$ cat config.mk
export PLATFORM = asap7
export DESIGN_NAME = stim_sweep_capture
export DESIGN_NICKNAME = d
export VERILOG_FILES = /design/src/rtl/stim_sweep_capture.sv
export SDC_FILE = /design/constraint.sdc
export NUM_CORES = 1
export LEC_CHECK = 0
export ABC_AREA = 1
export BUFFER_PORTS_ARGS = -buffer_cell BUFx3_ASAP7_75t_R
export CAP_MARGIN = 20
export CORE_MARGIN = 1.5
export CORE_UTILIZATION = 47
export CORNER = BC
export CTS_CLUSTER_DIAMETER = 10
export DETAILED_ROUTE_END_ITERATION = 12
export GPL_ROUTABILITY_DRIVEN = 0
export GPL_TIMING_DRIVEN = 0
export PLACE_DENSITY = 0.67
export SLEW_MARGIN = 20
export SYNTH_ARGS = -nofsm -noshare
export SYNTH_HDL_FRONTEND = slang
export SYNTH_SLANG_ARGS = --single-unit
$ cat constraint.sdc
# times in ps, capacitances in fF
create_clock -name CK -period 390 [get_ports CK]
set_input_delay 39 -clock CK [delete_from_list [all_inputs] [get_ports CK]]
set_output_delay 39 -clock CK [all_outputs]
set_load 2 [all_outputs]
$ cat src/rtl/stim_sweep_capture.sv
// stim_sweep_capture
//   Drives every N_IN-bit vector into a benchmark DUT, samples its single-bit
//   response after a settle window, and queues {vector,response} records in a
//   first-word-fall-through FIFO for a logger while folding them into a MISR.
module stim_sweep_capture #(
  parameter int                N_IN       = 3,
  parameter int                SETTLE     = 1,
  parameter int                FIFO_DEPTH = 4,
  parameter int                MISR_W     = 16,
  parameter logic [MISR_W-1:0] MISR_POLY  = 16'h8016
) (
  input  logic              CK,
  input  logic              reset,
  input  logic              start,
  output logic [N_IN-1:0]   stim_out,
  input  logic              dut_out,
  output logic              rec_valid,
  input  logic              rec_ready,
  output logic [N_IN-1:0]   rec_vec,
  output logic              rec_bit,
  output logic              busy,
  output logic              done,
  output logic [MISR_W-1:0] signature
);

  localparam int REC_W = N_IN + 1;
  localparam int PTR_W = (FIFO_DEPTH > 1) ? $clog2(FIFO_DEPTH) : 1;
  localparam int CNT_W = $clog2(FIFO_DEPTH + 1);
  localparam int SET_W = (SETTLE > 1) ? $clog2(SETTLE) : 1;

  typedef enum logic [2:0] {
    S_IDLE   = 3'd0,
    S_DRIVE  = 3'd1,
    S_WAIT   = 3'd2,
    S_SAMPLE = 3'd3,
    S_STALL  = 3'd4,
    S_FLUSH  = 3'd5,
    S_DONE   = 3'd6
  } state_t;

  // One MISR step: shift, conditional polynomial feedback, fold in the record.
  function automatic logic [MISR_W-1:0] misr_next(input logic [MISR_W-1:0] sig,
                                                  input logic [REC_W-1:0]  rec);
    logic [MISR_W-1:0] fb;
    fb = sig[MISR_W-1] ? MISR_POLY : {MISR_W{1'b0}};
    return (sig << 1) ^ fb ^ MISR_W'(rec);
  endfunction

  // Sequencer state
  state_t            state_q;
  logic [N_IN-1:0]   pattern_q;
  logic [N_IN-1:0]   stim_q;
  logic [SET_W-1:0]  cnt_q;
  logic [MISR_W-1:0] sig_q;
  logic              busy_q;
  logic              done_q;

  // Record FIFO state
  logic [REC_W-1:0]  mem_q [FIFO_DEPTH];
  logic [PTR_W-1:0]  wr_ptr_q;
  logic [PTR_W-1:0]  rd_ptr_q;
  logic [CNT_W-1:0]  count_q;
  logic              valid_q;

  // Next-state / handshake signals
  logic              pop_s;
  logic              full_s;
  logic              push_s;
  logic [REC_W-1:0]  rec_s;
  logic [MISR_W-1:0] sig_d;
  logic [PTR_W-1:0]  wr_ptr_d;
  logic [PTR_W-1:0]  rd_ptr_d;
  logic [CNT_W-1:0]  count_d;

  // FIFO handshake decode; "full" already credits a pop in the same cycle.
  always_comb begin
    pop_s  = valid_q && rec_ready;
    full_s = (count_q == CNT_W'(FIFO_DEPTH)) && !pop_s;
    push_s = (state_q == S_SAMPLE) && !full_s;
    rec_s  = {pattern_q, dut_out};
    sig_d  = misr_next(sig_q, rec_s);

    if (push_s) begin
      wr_ptr_d = wr_ptr_q + PTR_W'(1'b1);
    end else begin
      wr_ptr_d = wr_ptr_q;
    end

    if (pop_s) begin
      rd_ptr_d = rd_ptr_q + PTR_W'(1'b1);
    end else begin
      rd_ptr_d = rd_ptr_q;
    end

    case ({push_s, pop_s})
      2'b10:   count_d = count_q + CNT_W'(1'b1);
      2'b01:   count_d = count_q - CNT_W'(1'b1);
      default: count_d = count_q;
    endcase
  end

  // Record FIFO storage, pointers and registered head-valid flag.
  always_ff @(posedge CK or negedge reset) begin
    if (!reset) begin
      for (int i = 0; i < FIFO_DEPTH; i++) begin
        mem_q[i] <= {REC_W{1'b0}};
      end
      wr_ptr_q <= {PTR_W{1'b0}};
      rd_ptr_q <= {PTR_W{1'b0}};
      count_q  <= {CNT_W{1'b0}};
      valid_q  <= 1'b0;
    end else begin
      if (push_s) begin
        mem_q[wr_ptr_q] <= rec_s;
      end
      wr_ptr_q <= wr_ptr_d;
      rd_ptr_q <= rd_ptr_d;
      count_q  <= count_d;
      valid_q  <= (count_d != {CNT_W{1'b0}});
    end
  end

  // Sweep sequencer: drive, settle, sample/stall, then flush to done.
  always_ff @(posedge CK or negedge reset) begin
    if (!reset) begin
      state_q   <= S_IDLE;
      pattern_q <= {N_IN{1'b0}};
      stim_q    <= {N_IN{1'b0}};
      cnt_q     <= {SET_W{1'b0}};
      sig_q     <= {MISR_W{1'b0}};
      busy_q    <= 1'b0;
      done_q    <= 1'b0;
    end else begin
      case (state_q)
        S_IDLE, S_DONE: begin
          if (start) begin
            pattern_q <= {N_IN{1'b0}};
            sig_q     <= {MISR_W{1'b0}};
            done_q    <= 1'b0;
            busy_q    <= 1'b1;
            state_q   <= S_DRIVE;
          end else begin
            state_q   <= state_q;
          end
        end
        S_DRIVE: begin
          stim_q  <= pattern_q;
          cnt_q   <= SET_W'(SETTLE - 1);
          state_q <= S_WAIT;
        end
        S_WAIT: begin
          if (cnt_q != {SET_W{1'b0}}) begin
            cnt_q <= cnt_q - SET_W'(1'b1);
          end else begin
            state_q <= S_SAMPLE;
          end
        end
        S_SAMPLE: begin
          if (full_s) begin
            // No room even after this cycle's pop: hold the vector and retry.
            state_q <= S_STALL;
          end else begin
            sig_q <= sig_d;
            if (pattern_q == {N_IN{1'b1}}) begin
              state_q <= S_FLUSH;
            end else begin
              pattern_q <= pattern_q + N_IN'(1'b1);
              state_q   <= S_DRIVE;
            end
          end
        end
        S_STALL: begin
          if (!full_s) begin
            state_q <= S_SAMPLE;
          end else begin
            state_q <= S_STALL;
          end
        end
        S_FLUSH: begin
          if (count_q == {CNT_W{1'b0}}) begin
            busy_q  <= 1'b0;
            done_q  <= 1'b1;
            state_q <= S_DONE;
          end else begin
            state_q <= S_FLUSH;
          end
        end
        default: begin
          state_q <= S_IDLE;
          busy_q  <= 1'b0;
          done_q  <= 1'b0;
        end
      endcase
    end
  end

  assign stim_out  = stim_q;
  assign rec_valid = valid_q;
  assign rec_vec   = mem_q[rd_ptr_q][REC_W-1:1];
  assign rec_bit   = mem_q[rd_ptr_q][0];
  assign busy      = busy_q;
  assign done      = done_q;
  assign signature = sig_q;

endmodule

After elaboration in Yosys (flattened, before gate mapping)
Index checks and enable logic that the tools add are counted.
- bits of input ports: 5
- word-level logic and storage cells: 91
- output and inout port bits: 26
- register bits: 52
- bitwise operators: 5
- add/subtract/negate cells: 6
- eq/ne operators: 15
- $lt $le $gt $ge: 3
- mux-type cells: 30
- reductions and logical operators: 17
- operator list (cell ; count):
    16-bit 2-to-1 mux ; 3
    16-bit case mux with 2 select lines ; 1
    3-bit 2-to-1 mux ; 8
    3-bit case mux with 6 select lines ; 1
    16-bit bitwise mux ; 1
    16-bit XOR ; 1
    16-bit by 4-bit XOR with 16-bit output ; 1
    3-bit == test (second input constant) ; 5
    4-bit 2-to-1 mux ; 3
    3-bit case mux with 2 select lines ; 2
    2-bit != test (second input constant) ; 5
    4-bit binary-select mux with 2-bit select ; 1
    4-bit demux with 2-bit select ; 1
    3-bit by 1-bit adder with 3-bit output (second input constant) ; 2
    3-bit by 2-bit == test with 1-bit output (second input constant) ; 2
    3-bit greater-or-equal comparator (second input constant) ; 2
    3-bit zero test ; 2
    2-bit inverter with 3-bit output ; 2
    1-bit case mux with 3 select lines ; 2
    3-bit AND reduction ; 2
    1-bit 2-to-1 mux ; 5
    2-bit by 1-bit adder with 2-bit output (second input constant) ; 2
    1-bit logical AND ; 4
    4-bit AND reduction ; 1
    15 further kinds ; 17

Longest topological paths before layout
Gate-level depths: netlist of the first run.
- word-level depth: 8
- gate-level depth with buffers: 9
- mapped depth without buffers: 9

Worst setup path after synthesis of the first run
No wires, ideal clock.
- path kind: register to register
- start point: register state_q[2]
- end point: register valid_q (netlist: rec_valid)
- clock period less this slack: 209.9 ps
- arrival: 195.0 ps
- library setup time: 14.9 ps
- setup slack: 180.1 ps
- buffers on the path: 0
- stages on the path, launching flop included: 10
- required time: 375.1 ps
- cells stage by stage: DFFASRHQNx1 -> INVx2 -> NOR3x2 -> NOR2x2 -> FAx1 -> INVx1 -> OAI21x1 -> NAND2x2 -> NOR2x1 -> NAND2x1
- cells in the longest elaborated chain, start to end: 5
- elaborated cells on any way between the ends: 6
- classes of those cells: 3 x eq/ne; 1 x mux; 2 x reduce/logical
- ends and longest elaborated chain (element ; line ; source):
    from (decl) ; 50 ; state_t state_q;
    from (signal assigned) ; 143 ; state_q <= state_q;
    3-bit by 2-bit == test with 1-bit output * ; 79 ; push_s = (state_q == S_SAMPLE) && !full_s;
    1-bit logical AND * ; 79 ;
    2-bit by 1-bit == test with 1-bit output / 2-bit == test (equally long branches) ; 95 ; case ({push_s, pop_s})
    3-bit case mux with 2 select lines * ; 95 ;
    net count_d[1] ; 73 ; logic [CNT_W-1:0] count_d;
    3-bit nonzero test * ; 119 ; valid_q <= (count_d != {CNT_W{1'b0}});
    to (signal assigned) ; 119 ;
    to (decl) ; 63 ; logic valid_q;
Mark *: on every way through the listed nets, which the timed path passes. The rest lies on a longest branch.
A chain may end at the register's enable or synchronous reset.

Worst setup path after layout of the first run
- start point: register rd_ptr_q[1]
- end point: output port rec_vec[2]
- cells in the longest elaborated chain, start to end: 4
- ends and longest elaborated chain (element ; line ; source):
    from (decl) ; 61 ; logic [PTR_W-1:0] rd_ptr_q;
    from (signal assigned) ; 109 ; rd_ptr_q <= {PTR_W{1'b0}};
    from (signal assigned) ; 117 ; rd_ptr_q <= rd_ptr_d;
    2-bit inverter with 3-bit output (implied by the code) ; 199 ; assign rec_vec = mem_q[rd_ptr_q][REC_W-1:1];
    4-bit binary-select mux with 2-bit select ; 199 ;
    4-bit 2-to-1 mux (2 in a row) ; -- ;
    to (decl) ; 19 ; output logic [N_IN-1:0] rec_vec,
Every way passes these cells. The select of a mux whose other input is x is not followed.

==> reports/summary.txt, run 1 <==
run status - completed
final net count - 401
Critical Path End Type - output port
PwrDens - 21600 nW/um^2
CTS tree - built
CTS resizes - 0
CP Max Fanout - 9
Initial DRT Pass Iterations - 3
Die H - 12.6 microns
share of post-route cells with drive strength above 1 - 0.258
Root Buffer - BUFx2
Synth Cell Area - 43.1 sq um
sequential area share after synthesis - 0.448
Crit Path Class - flip-flop to output port
Core Area - 90.3 sq um
DRT antenna net count - 0
later-pin clock latency in the skew report - 42 ps
total CTS buffers - 5
max_slew headroom - 0.637
HPWL after DPL - 542 microns
worst-margin pin slew - 116 ps
wire length per cell - 1.55 microns
Tot GR Track Use - 0.0570
most common library cells after synthesis - 51 x DFFASRHQNx1, 46 x INVx1, 41 x NOR2x1, 37 x AO21x1, 27 x NAND2x1
Pins Over Slew Limit - 0
post-synth top area share - 0.448
maxcap violations - 0
Area Growth Syn to Fin - 17.1%
Mean Syn Cell Area - 0.140 sq um
VDD IR max - 4830 uV
FMAX - 4180 MHz
first-pass GRT wire length - 1.21 mm
cts hold-fix bufs - 0
antenna cells - 0
starting density of the core - 0.477
min cycle time layout - 239 ps
Worst-path clk slew - 33 ps
Yosys cell types - 30
DRC - 0
via-per-instance ratio - 5.84
WL M2 - 304 microns
IO buf count - 30
drt initial violations - 61
wire length on M4 - 40 microns
# setup viols final - 0
Rows - 35
Yosys top cell by area - DFFASRHQNx1
Post-CTS Setup Inserts - 0
setup TNS - 0 ps
number of global-route vias before repair - 2590
FF-to-FF path depth - 9
Syn Inst Count - 308
DIE AREA - 158 sq um
largest net degree at the start of global routing - 52
Hold Path Class - input pin to flip-flop
hold slack - 7.52 ps
most numerous cell in the Yosys netlist - DFFASRHQNx1
Primary FF master, synth - DFFASRHQNx1
# IOs - 31
Yosys Warn Count - 1
Worst Setup EP - rec_vec[2]
R2R Path End - rec_valid$_DFF_PN0_
CP startpoint - rd_ptr_q[1]$_DFFE_PN0P_
Clock Sink Count - 51
Arr. time, crit path - 200 ps
total gr overflow - 0
Synth Register Bits - 51
Die Span X - 12.6 microns
Leakage Power - 0.0248 uW
required time worst endpoint - 351 ps
Layout Skew - 4.78 ps
final WL - 723 microns
synth top area cells - DFFASRHQNx1 45%, NOR2x1 8.3%, AO21x1 7.5%
Final Cycle Share - 0.614
post-synthesis async set-or-reset flop share - 1.00
final-report hold violation count - 0
M3 WL post-DR - 363 microns
worst r2r src - state_q[2]$_DFFE_PN0P_
CP Launch Type - flip-flop
flop2flop setup slack - 157 ps
layout filler cell count - 518
via count - 2715
RSZ-0062 raised after global routing - no
H-tree Lvls - 2
Clock Tree Buf Depth - 2
==> layer usage <==
metal / share of wire / GRT usage
M2: 0.42 / 0.132
M3: 0.50 / 0.117
M4: 0.055 / 0.0150
M5: 0.021 / 0.0141
M6: 0 / 0
M7: 0 / 0
==> placed cells by master (no fill, tap or decap), drive strengths merged <==
cell type / synthesis / routed
AND2: 4 / 4
AND3: 7 / 7
AO21: 50 / 50
AOI21: 7 / 7
BUF: 15 / 51
DFFASRHQN: 51 / 51
FA: 1 / 1
INV: 49 / 50
NAND2: 35 / 35
NAND3: 4 / 4
NOR2: 44 / 44
NOR3: 2 / 2
OA21: 7 / 7
OAI21: 18 / 18
OR2: 2 / 2
OR3: 1 / 1
OR4: 1 / 1
TIEHI: 1 / 51
XNOR2: 4 / 4
XOR2: 5 / 5
==> kinds of logic (layout without fill, tap and decap cells) <==
logic type / Yosys count / count (layout) / share of synthesized area
AOI/OAI and AO/OA: 82 / 82 / 0.190
xor gates and xnor gates: 9 / 9 / 0.0335
adders and majority gates: 1 / 1 / 0.00473
buffers and inverters: 64 / 101 / 0.0899
DFF: 51 / 51 / 0.448
other: 1 / 51 / 0.00101
and+or+nand+nor: 100 / 100 / 0.233
==> final cells by class <==
type | instances | area [sq um] | area share
buffer | 15 | 1.68 | 0.0332
clock buffer | 6 | 0.437 | 0.00866
clock inverter | 1 | 0.0729 | 0.00144
inverter | 49 | 2.20 | 0.0436
multi-input combinational | 192 | 19.9 | 0.394
sequential | 51 | 19.3 | 0.383
tap | 70 | 2.04 | 0.0404
tie | 51 | 2.23 | 0.0442
timing repair buffer | 30 | 2.62 | 0.0520
==> worst max-delay path, cell delays in order, from the launching register on <==
cell and delay [ps]:
DFFASRHQNx1 43, BUFx2 23, INVx1 28, AO21x1 24, AO21x1 18, NAND2x1 8, BUFx3 14
==> how the worst min path moves through the flow <==
stage | to | cells after the start | slack, ps | start
floorplan | busy$_DFFE_PN0P_ | 0 | 22 | reset
global placement | mem_q[3]$_DFFE_PN0P_ | 2 | 45 | mem_q[3]$_DFFE_PN0P_
detailed placement | mem_q[11]$_DFFE_PN0P_ | 2 | 46 | mem_q[11]$_DFFE_PN0P_
CTS | mem_q[12]$_DFFE_PN0P_ | 2 | 7 | dut_out
global route | mem_q[12]$_DFFE_PN0P_ | 2 | 5 | dut_out
finish | mem_q[12]$_DFFE_PN0P_ | 2 | 8 | dut_out
==> sequential cells by signal (all words and copies together), names as in the netlist <==
name	count
busy	1
signature	16
pattern_q	3
stim_out	3
wr_ptr_q	2
count_q	3
rec_valid	1
mem_q	16
rd_ptr_q	2
state_q	3
done	1
==> power breakdown <==
part	total (uW)	internal [uW]	switching [uW]	leakage, uW
Clock	82.6	22.3	60.3	0.000310
Sequential	315	262	52.7	0.00551
Combinational	694	300	394	0.0190
Total	1090	585	507	0.0248
==> through the flow <==
| stage | total power, uW | setup slack [ps] | cell area, sq um | utilization | instances |
|---|---|---|---|---|---|
| final | 1090 | 151 | 50.5 | 0.559 | 465 |
| after global routing | 1140 | 140 | 50.5 | 0.559 | 465 |
| after CTS | 1100 | 150 | 50.5 | 0.559 | 465 |
| after detailed placement | 1020 | 164 | 50.0 | 0.553 | 458 |
| after global placement | 1010 | 168 | 50.0 | 0.553 | 458 |
| after floorplan | 908 | 180 | 45.3 | - | 358 |
Power figures use the tool's default switching activity.
==> inputs of run 2 (changes only) <==
--- a/config.mk
+++ b/config.mk
@@ -5,7 +5,7 @@
 export SDC_FILE = /design/constraint.sdc
 export NUM_CORES = 1
 export LEC_CHECK = 0
-export ABC_AREA = 1
+export ABC_AREA = 0
 export BUFFER_PORTS_ARGS = -buffer_cell BUFx3_ASAP7_75t_R
 export CAP_MARGIN = 20
 export CORE_MARGIN = 1.5
@@ -15,7 +15,7 @@
 export DETAILED_ROUTE_END_ITERATION = 12
 export GPL_ROUTABILITY_DRIVEN = 0
 export GPL_TIMING_DRIVEN = 0
-export PLACE_DENSITY = 0.67
+export PLACE_DENSITY = 0.68
 export SLEW_MARGIN = 20
 export SYNTH_ARGS = -nofsm -noshare
 export SYNTH_HDL_FRONTEND = slang
==> constraint.sdc (replaced) <==
# times in ps, capacitances in fF
create_clock -name CK -period 250 [get_ports CK]
set_input_delay 25 -clock CK [delete_from_list [all_inputs] [get_ports CK]]
set_output_delay 25 -clock CK [all_outputs]
set_load 2 [all_outputs]
==> run 2 against run 1 <==
Effect of this change: clock skew rose by 0.57 ps; global-route usage rose by 0.21 points; final cell count fell by 7.5%; critical path depth rose by 2; combinational power rose by 66%; sequential share of layout area rose by 1.7 points; final area fell by 4.2%; area after synthesis fell by 6.5%; die area fell by 5.0%; register-to-register slack got worse by 150 ps; via count rose by 2.9%; first-iteration DRC count rose by 36%; highest routed layer unchanged.
==> reports/summary.txt, run 2 <==
Pins Over Slew Limit - 0 (unchanged)
wire length on M4 - 54 microns (+35%)
area of the multi-input gates - 17.5 sq um (-12%)
Mean Syn Cell Area - 0.149 sq um (+6.7%)
run status - completed
Worst-path clk slew - 34 ps (about the same)
largest net degree at the start of global routing - 52 (unchanged)
Initial DRT Pass Iterations - 2 (-1)
Yosys cell types - 35 (+17%)
most frequent cells in the layout - 51 x DFFASRHQNx1, 51 x TIEHIx1, 44 x INVx1, 37 x BUFx3, 23 x AO21x1
CP Max Fanout - 10 (+1)
Final Cycle Share - 0.970
DIE AREA - 150 sq um (-5.0%)
Die Span X - 12.3 microns (-2.5%)
PwrDens - 39900 nW/um^2 (+84%)
VDD IR max - 8200 uV (+70%)
Yosys Warn Count - 1 (unchanged)
CP peak stage delay - 47 ps (+4 ps)
number of global-route vias before repair - 2493 (-3.7%)
worst-path cell chain - BUFx3 -> OR3x2 -> AND2x2 -> FAx1 -> AO21x1 -> OR4x1 -> AND4x1 -> OA21x2
Rows - 33 (-5.7%)
maxcap violations - 0 (unchanged)
DRT antenna net count - 0 (unchanged)
# IOs - 31 (unchanged)
Arr. time, crit path - 272 ps (+72 ps)
final-report hold violation count - 0 (unchanged)
most common library cells after synthesis - 51 x DFFASRHQNx1, 44 x INVx1, 23 x AO21x1, 16 x NAND2x1, 15 x OAI22x1
Root Buffer - BUFx2
Clock Sink Count - 51 (unchanged)
via-per-instance ratio - 6.50 (+11%)
WP buf/inv - 1 (-2)
Clock Tree Buf Depth - 2 (unchanged)
CTS tree - built
most numerous cell in the Yosys netlist - DFFASRHQNx1
antenna cells - 0 (unchanged)
Area Growth Syn to Fin - 20.0%
Yosys top cell by area - DFFASRHQNx1
max_slew headroom - 0.624 (-0.0134)
first-pass GRT wire length - 1.19 mm (-1.2%)
via count - 2795 (+2.9%)
FF/Latch Area - 19.3 sq um (unchanged)
DRC - 0 (unchanged)
Cells after DPL - 416 (-9.2%)
CP Launch Type - flip-flop
Die H - 12.3 microns (-2.5%)
Leakage Power - 0.0233 uW (-6.4%)
# setup viols final - 0 (unchanged)
M3 WL post-DR - 360 microns (-0.83%)
Crit Path Class - flip-flop to flip-flop
Layout Skew - 5.35 ps (+0.574 ps)
Power Total - 1930 uW (+77%)
Tot GR Track Use - 0.0591 (+0.00208)
Synth Register Bits - 51 (unchanged)
Critical Path End Type - flip-flop
Core Area - 82.3 sq um (-8.9%)
sequential area share after synthesis - 0.479 (+0.0311)
required time worst endpoint - 280 ps (-71 ps)
H-tree Lvls - 2 (unchanged)
share of post-route cells with drive strength above 1 - 0.299 (+0.0412)
starting density of the core - 0.490 (+0.0127)
post-synthesis async set-or-reset flop share - 1.00 (unchanged)
IO buf count - 30 (unchanged)
Syn Inst Count - 270 (-12%)
WL M2 - 280 microns (-7.9%)
total CTS buffers - 5 (unchanged)
RSZ-0062 raised after global routing - no
worst-margin pin slew - 120 ps (+4.28 ps)
wire length per cell - 1.67 microns (+7.4%)
layout filler cell count - 463 (-11%)
HPWL after DPL - 519 microns (-4.3%)
Synth Cell Area - 40.3 sq um (-6.5%)
final cell count without fillers - 430 (-7.5%)
final WL - 718 microns (-0.69%)
Hold Path Class - input pin to flip-flop
drt initial violations - 83 (+36%)
utilization after layout - 0.588 (+0.0290)
final net count - 369 (-8.0%)
critical path's slowest cell - DFFASRHQNx1
later-pin clock latency in the skew report - 43 ps (about the same)
min cycle time layout - 242 ps
largest delay contributor family on the critical path - simple AND/OR/NAND/NOR gates
Primary FF master, synth - DFFASRHQNx1
synth top area cells - DFFASRHQNx1 48%, OAI22x1 5.4%, AO21x1 5.0%
total gr overflow - 0 (unchanged)
hold slack - 1.68 ps (-5.84 ps)
post-synth top area share - 0.479 (+0.0311)
FMAX - 4120 MHz
run 2: layout make-up:
type,instances,share of cell area
buffer,13,0.0274
tie,51,0.0461
timing repair buffer,36,0.0645
clock inverter,1,0.00181
inverter,47,0.0443
multi-input combinational,158,0.362
tap,66,0.0398
sequential,51,0.400
clock buffer,7,0.0148
run 2: layer usage:
layer / part of all wire / vias up / global-route usage
M2: 0.39 / 1567 / 0.139
M7: 0 / - / 0
M6: 0 / 0 / 0
M4: 0.075 / 29 / 0.0162
M3: 0.50 / 160 / 0.117
M5: 0.031 / 0 / 0.0148
M1: - / 1039 / -
run 2: tightest hold or removal path: cells and delay by family:
kind | cells | cell delay [ps]
buffers and inverters | 1 | 12
AOI/OAI and AO/OA | 2 | 24
run 2: worst paths after layout:
check                           depth (start not counted)                    from                  endpoint  slack (ps)
worst max-delay path                                    8  state_q[0]$_DFFE_PN0P_       rec_valid$_DFF_PN0_           8
worst min-delay path                                    3                   start    state_q[1]$_DFFE_PN0P_           2
worst max register to register                          8  state_q[0]$_DFFE_PN0P_       rec_valid$_DFF_PN0_           8
worst min register to register                          1   mem_q[14]$_DFFE_PN0P_     mem_q[14]$_DFFE_PN0P_          40
max in group asynchronous                               2                   reset   rd_ptr_q[1]$_DFFE_PN0P_         213
min in group asynchronous                               2                   reset  signature[8]$_DFFE_PN0P_           3
run 2: through the flow:
step	area, sq um	setup slack (ps)	setup TNS [ps]
2_1_floorplan	42.5	11.5	0
3_3_place_gp	47.1	-4.88	-4.88
3_5_place_dp	47.1	-4.58	-4.58
4_1_cts	48.1	0.786	0
5_1_grt	48.4	1.69	0
6_report	48.4	7.52	0
run 2: cell families after synthesis:
kind of cell | synth area share
AO/OA/AOI/OAI | 0.220
XOR/XNOR | 0.0437
adder cells (fa/ha/maj) | 0.00832
buffers and inverters | 0.0860
flip-flops | 0.479
other | 0.00108
AND/OR/NAND/NOR | 0.161
run 2: report_power, final:
part	total, uW	internal (uW)	switching (uW)
clock network	165	66.3	98.5
registers	618	496	122
logic	1150	571	574
run 2: what timing repair did:
action | CTS | global route
setup buffers | 1 | 3
endpoints found under the hold margin | 24 | 0
pin swaps | 0 | 1
gates cloned | 0 | 0
hold buffers | 2 | 0
resized for setup | 0 | 1
endpoints found under the setup margin | 1 | 1
==> inputs of run 3 (changes only) <==
--- a/config.mk
+++ b/config.mk
@@ -16,6 +16,7 @@
 export GPL_ROUTABILITY_DRIVEN = 0
 export GPL_TIMING_DRIVEN = 0
 export PLACE_DENSITY = 0.68
+export SETUP_SLACK_MARGIN = 20.0
 export SLEW_MARGIN = 20
 export SYNTH_ARGS = -nofsm -noshare
 export SYNTH_HDL_FRONTEND = slang
==> run 3 against run 2 <==
Effect of this change: highest routed layer unchanged; utilization is 0.48 points higher; critical path depth unchanged; register-to-register slack improved by 15 ps; sequential power is essentially flat; die area unchanged; global-route usage increased by 0.20 points; combinational power about the same; first-iteration DRC count shrank 17%; largest power group unchanged; largest cell class unchanged; setup slack improved by 15 ps.
==> reports/summary.txt, run 3 (synthesis gave the netlist of run 2 again) <==
Clock Tree Buf Depth - 2 (unchanged)
total CTS buffers - 5 (unchanged)
first-pass GRT wire length - 1.23 mm (+3.4%)
largest net degree at the start of global routing - 52 (unchanged)
Final Cycle Share - 0.908 (-0.0619)
worst setup margin - 23.0 ps (+15.5 ps)
wire length on M4 - 50 microns (-7.4%)
via count - 2792 (-0.11%)
number of global-route vias before repair - 2542 (+2.0%)
hold slack - 4.34 ps (+2.67 ps)
final-report hold violation count - 0 (unchanged)
Tot GR Track Use - 0.0611 (+0.00203)
Worst-path clk slew - 33 ps (about the same)
setup TNS - 0 ps (unchanged)
antenna cells - 0 (unchanged)
run status - completed
via-per-instance ratio - 6.45 (-0.80%)
wire length per cell - 1.71 microns (+2.5%)
Final Cell Area - 48.8 sq um (+0.81%)
CP Launch Type - flip-flop
Critical Path End Type - flip-flop
starting density of the core - 0.490 (unchanged)
DRT antenna net count - 0 (unchanged)
CTS tree - built
Hold Path Class - input pin to flip-flop
IO buf count - 30 (unchanged)
maxcap violations - 0 (unchanged)
share of post-route cells with drive strength above 1 - 0.305 (+0.00573)
total gr overflow - 0 (unchanged)
layout filler cell count - 452 (-2.4%)
Pins Over Slew Limit - 0 (unchanged)
Die Span X - 12.3 microns (unchanged)
RSZ-0062 raised after global routing - yes
Area after DPL - 47.1 sq um (+0.15%)
H-tree Lvls - 2 (unchanged)
final WL - 741 microns (+3.2%)
clock share of power - 0.085 (about the same)
most frequent cells in the layout - 51 x DFFASRHQNx1, 51 x TIEHIx1, 44 x INVx1, 40 x BUFx3, 23 x AO21x1
Layout Skew - 4.96 ps (-0.394 ps)
# IOs - 31 (unchanged)
DRC - 0 (unchanged)
later-pin clock latency in the skew report - 43 ps (about the same)
switch share - 0.412 (about the same)
Area Growth Syn to Fin - 20.9%
required time worst endpoint - 280 ps (about the same)
PwrDens - 40100 nW/um^2 (+0.60%)
Arr. time, crit path - 256 ps (-16 ps)
VDD IR max - 7820 uV (-4.6%)
Switch Pwr - 805 uW (+1.4%)
Die H - 12.3 microns (unchanged)
Core Area - 82.3 sq um (unchanged)
Comb power frac - 0.600 (+0.006)
max_slew headroom - 0.611 (-0.0128)
WL M2 - 288 microns (+2.9%)
CP Max Fanout - 5 (-5)
pre-CTS setup slack - 3.43 ps (+8.00 ps)
final net count - 372 (+0.81%)
M3 WL post-DR - 385 microns (+6.9%)
HPWL after DPL - 528 microns (+1.7%)
Leakage Power - 0.0237 uW (+1.8%)
Rows - 33 (unchanged)
Clock Sink Count - 51 (unchanged)
Root Buffer - BUFx2
final cell count without fillers - 433 (+0.70%)
Cells after DPL - 416 (unchanged)
Sequential Power Share - 0.315 (-0.006)
Pint - 1150 uW (+1.4%)
Crit Path Class - flip-flop to flip-flop
DIE AREA - 150 sq um (unchanged)
FMAX - 4410 MHz (+6.8%)
worst-margin pin slew - 125 ps (+4.10 ps)
drt initial violations - 69 (-17%)
min cycle time layout - 227 ps (-15.5 ps)
Initial DRT Pass Iterations - 4 (+2)
# setup viols final - 0 (unchanged)
run 3: cell count changes in the layout (fill, tap and decap cells not counted), sizes merged:
cell	before	now
BUF	56	59
run 3: per-layer routing:
layer  vias to the layer above  part of all wire  GRT usage
M5                           0             0.023     0.0131
M2                        1590              0.39      0.142
M4                          26             0.067     0.0165
M6                           0                 0          0
M7                           -                 0          0
M3                         131              0.52      0.125
M1                        1045                 -          -
run 3: final cells by class:
type | instances | area [sq um] | area share
well taps | 66 | 1.92 | 0.0395
multi-input cells | 158 | 17.6 | 0.360
flip-flops and latches | 51 | 19.3 | 0.396
clock buffers | 7 | 0.714 | 0.0146
repair buffers | 39 | 3.38 | 0.0694
clock inverters | 1 | 0.0875 | 0.00179
inverters | 47 | 2.14 | 0.0439
plain buffers | 13 | 1.40 | 0.0287
tie cells | 51 | 2.23 | 0.0457
run 3: final timing paths:
kind                                        startpoint                        to  slack, ps  cells past startpoint
worst min-delay path                             start    state_q[1]$_DFFE_PN0P_          4                      3
worst min register to register    mem_q[9]$_DFFE_PN0P_      mem_q[9]$_DFFE_PN0P_         41                      1
min in group asynchronous                        reset  signature[9]$_DFFE_PN0P_          4                      2
max in group asynchronous                        reset   rd_ptr_q[0]$_DFFE_PN0P_        210                      2
worst max-delay path            state_q[0]$_DFFE_PN0P_       rec_valid$_DFF_PN0_         23                      8
worst max register to register  state_q[0]$_DFFE_PN0P_       rec_valid$_DFF_PN0_         23                      8
run 3: what timing repair did:
action                                 CTS  global route
pin swaps                                2             1
hold buffers                             2             0
setup buffers                            4             3
resized for setup                        1             1
endpoints found under the hold margin   31             0
setup endpoints to repair                2             6
run 3: power groups by stage:
stage	Clock [uW]	Sequential, uW	Combinational [uW]
2_1_floorplan	0	620	930
3_3_place_gp	0	634	1120
3_5_place_dp	0	636	1130
4_1_cts	169	616	1160
5_1_grt	177	626	1230
6_report	166	616	1170
run 3: critical path, cell delays in order, from the launching register on:
cell	delay, ps
DFFASRHQNx1	51
BUFx6f	18
OR3x2	25
AND2x4	18
FAx1	28
AO21x1	20
OR4x1	15
AND4x1	22
OA21x2	16
run 3: per-stage QoR:
stage                     utilization  total power (uW)
final                           0.593              1960
after CTS                       0.589              1950
after detailed placement        0.573              1760
after global routing            0.593              2030
after floorplan                     -              1550
after global placement          0.573              1750
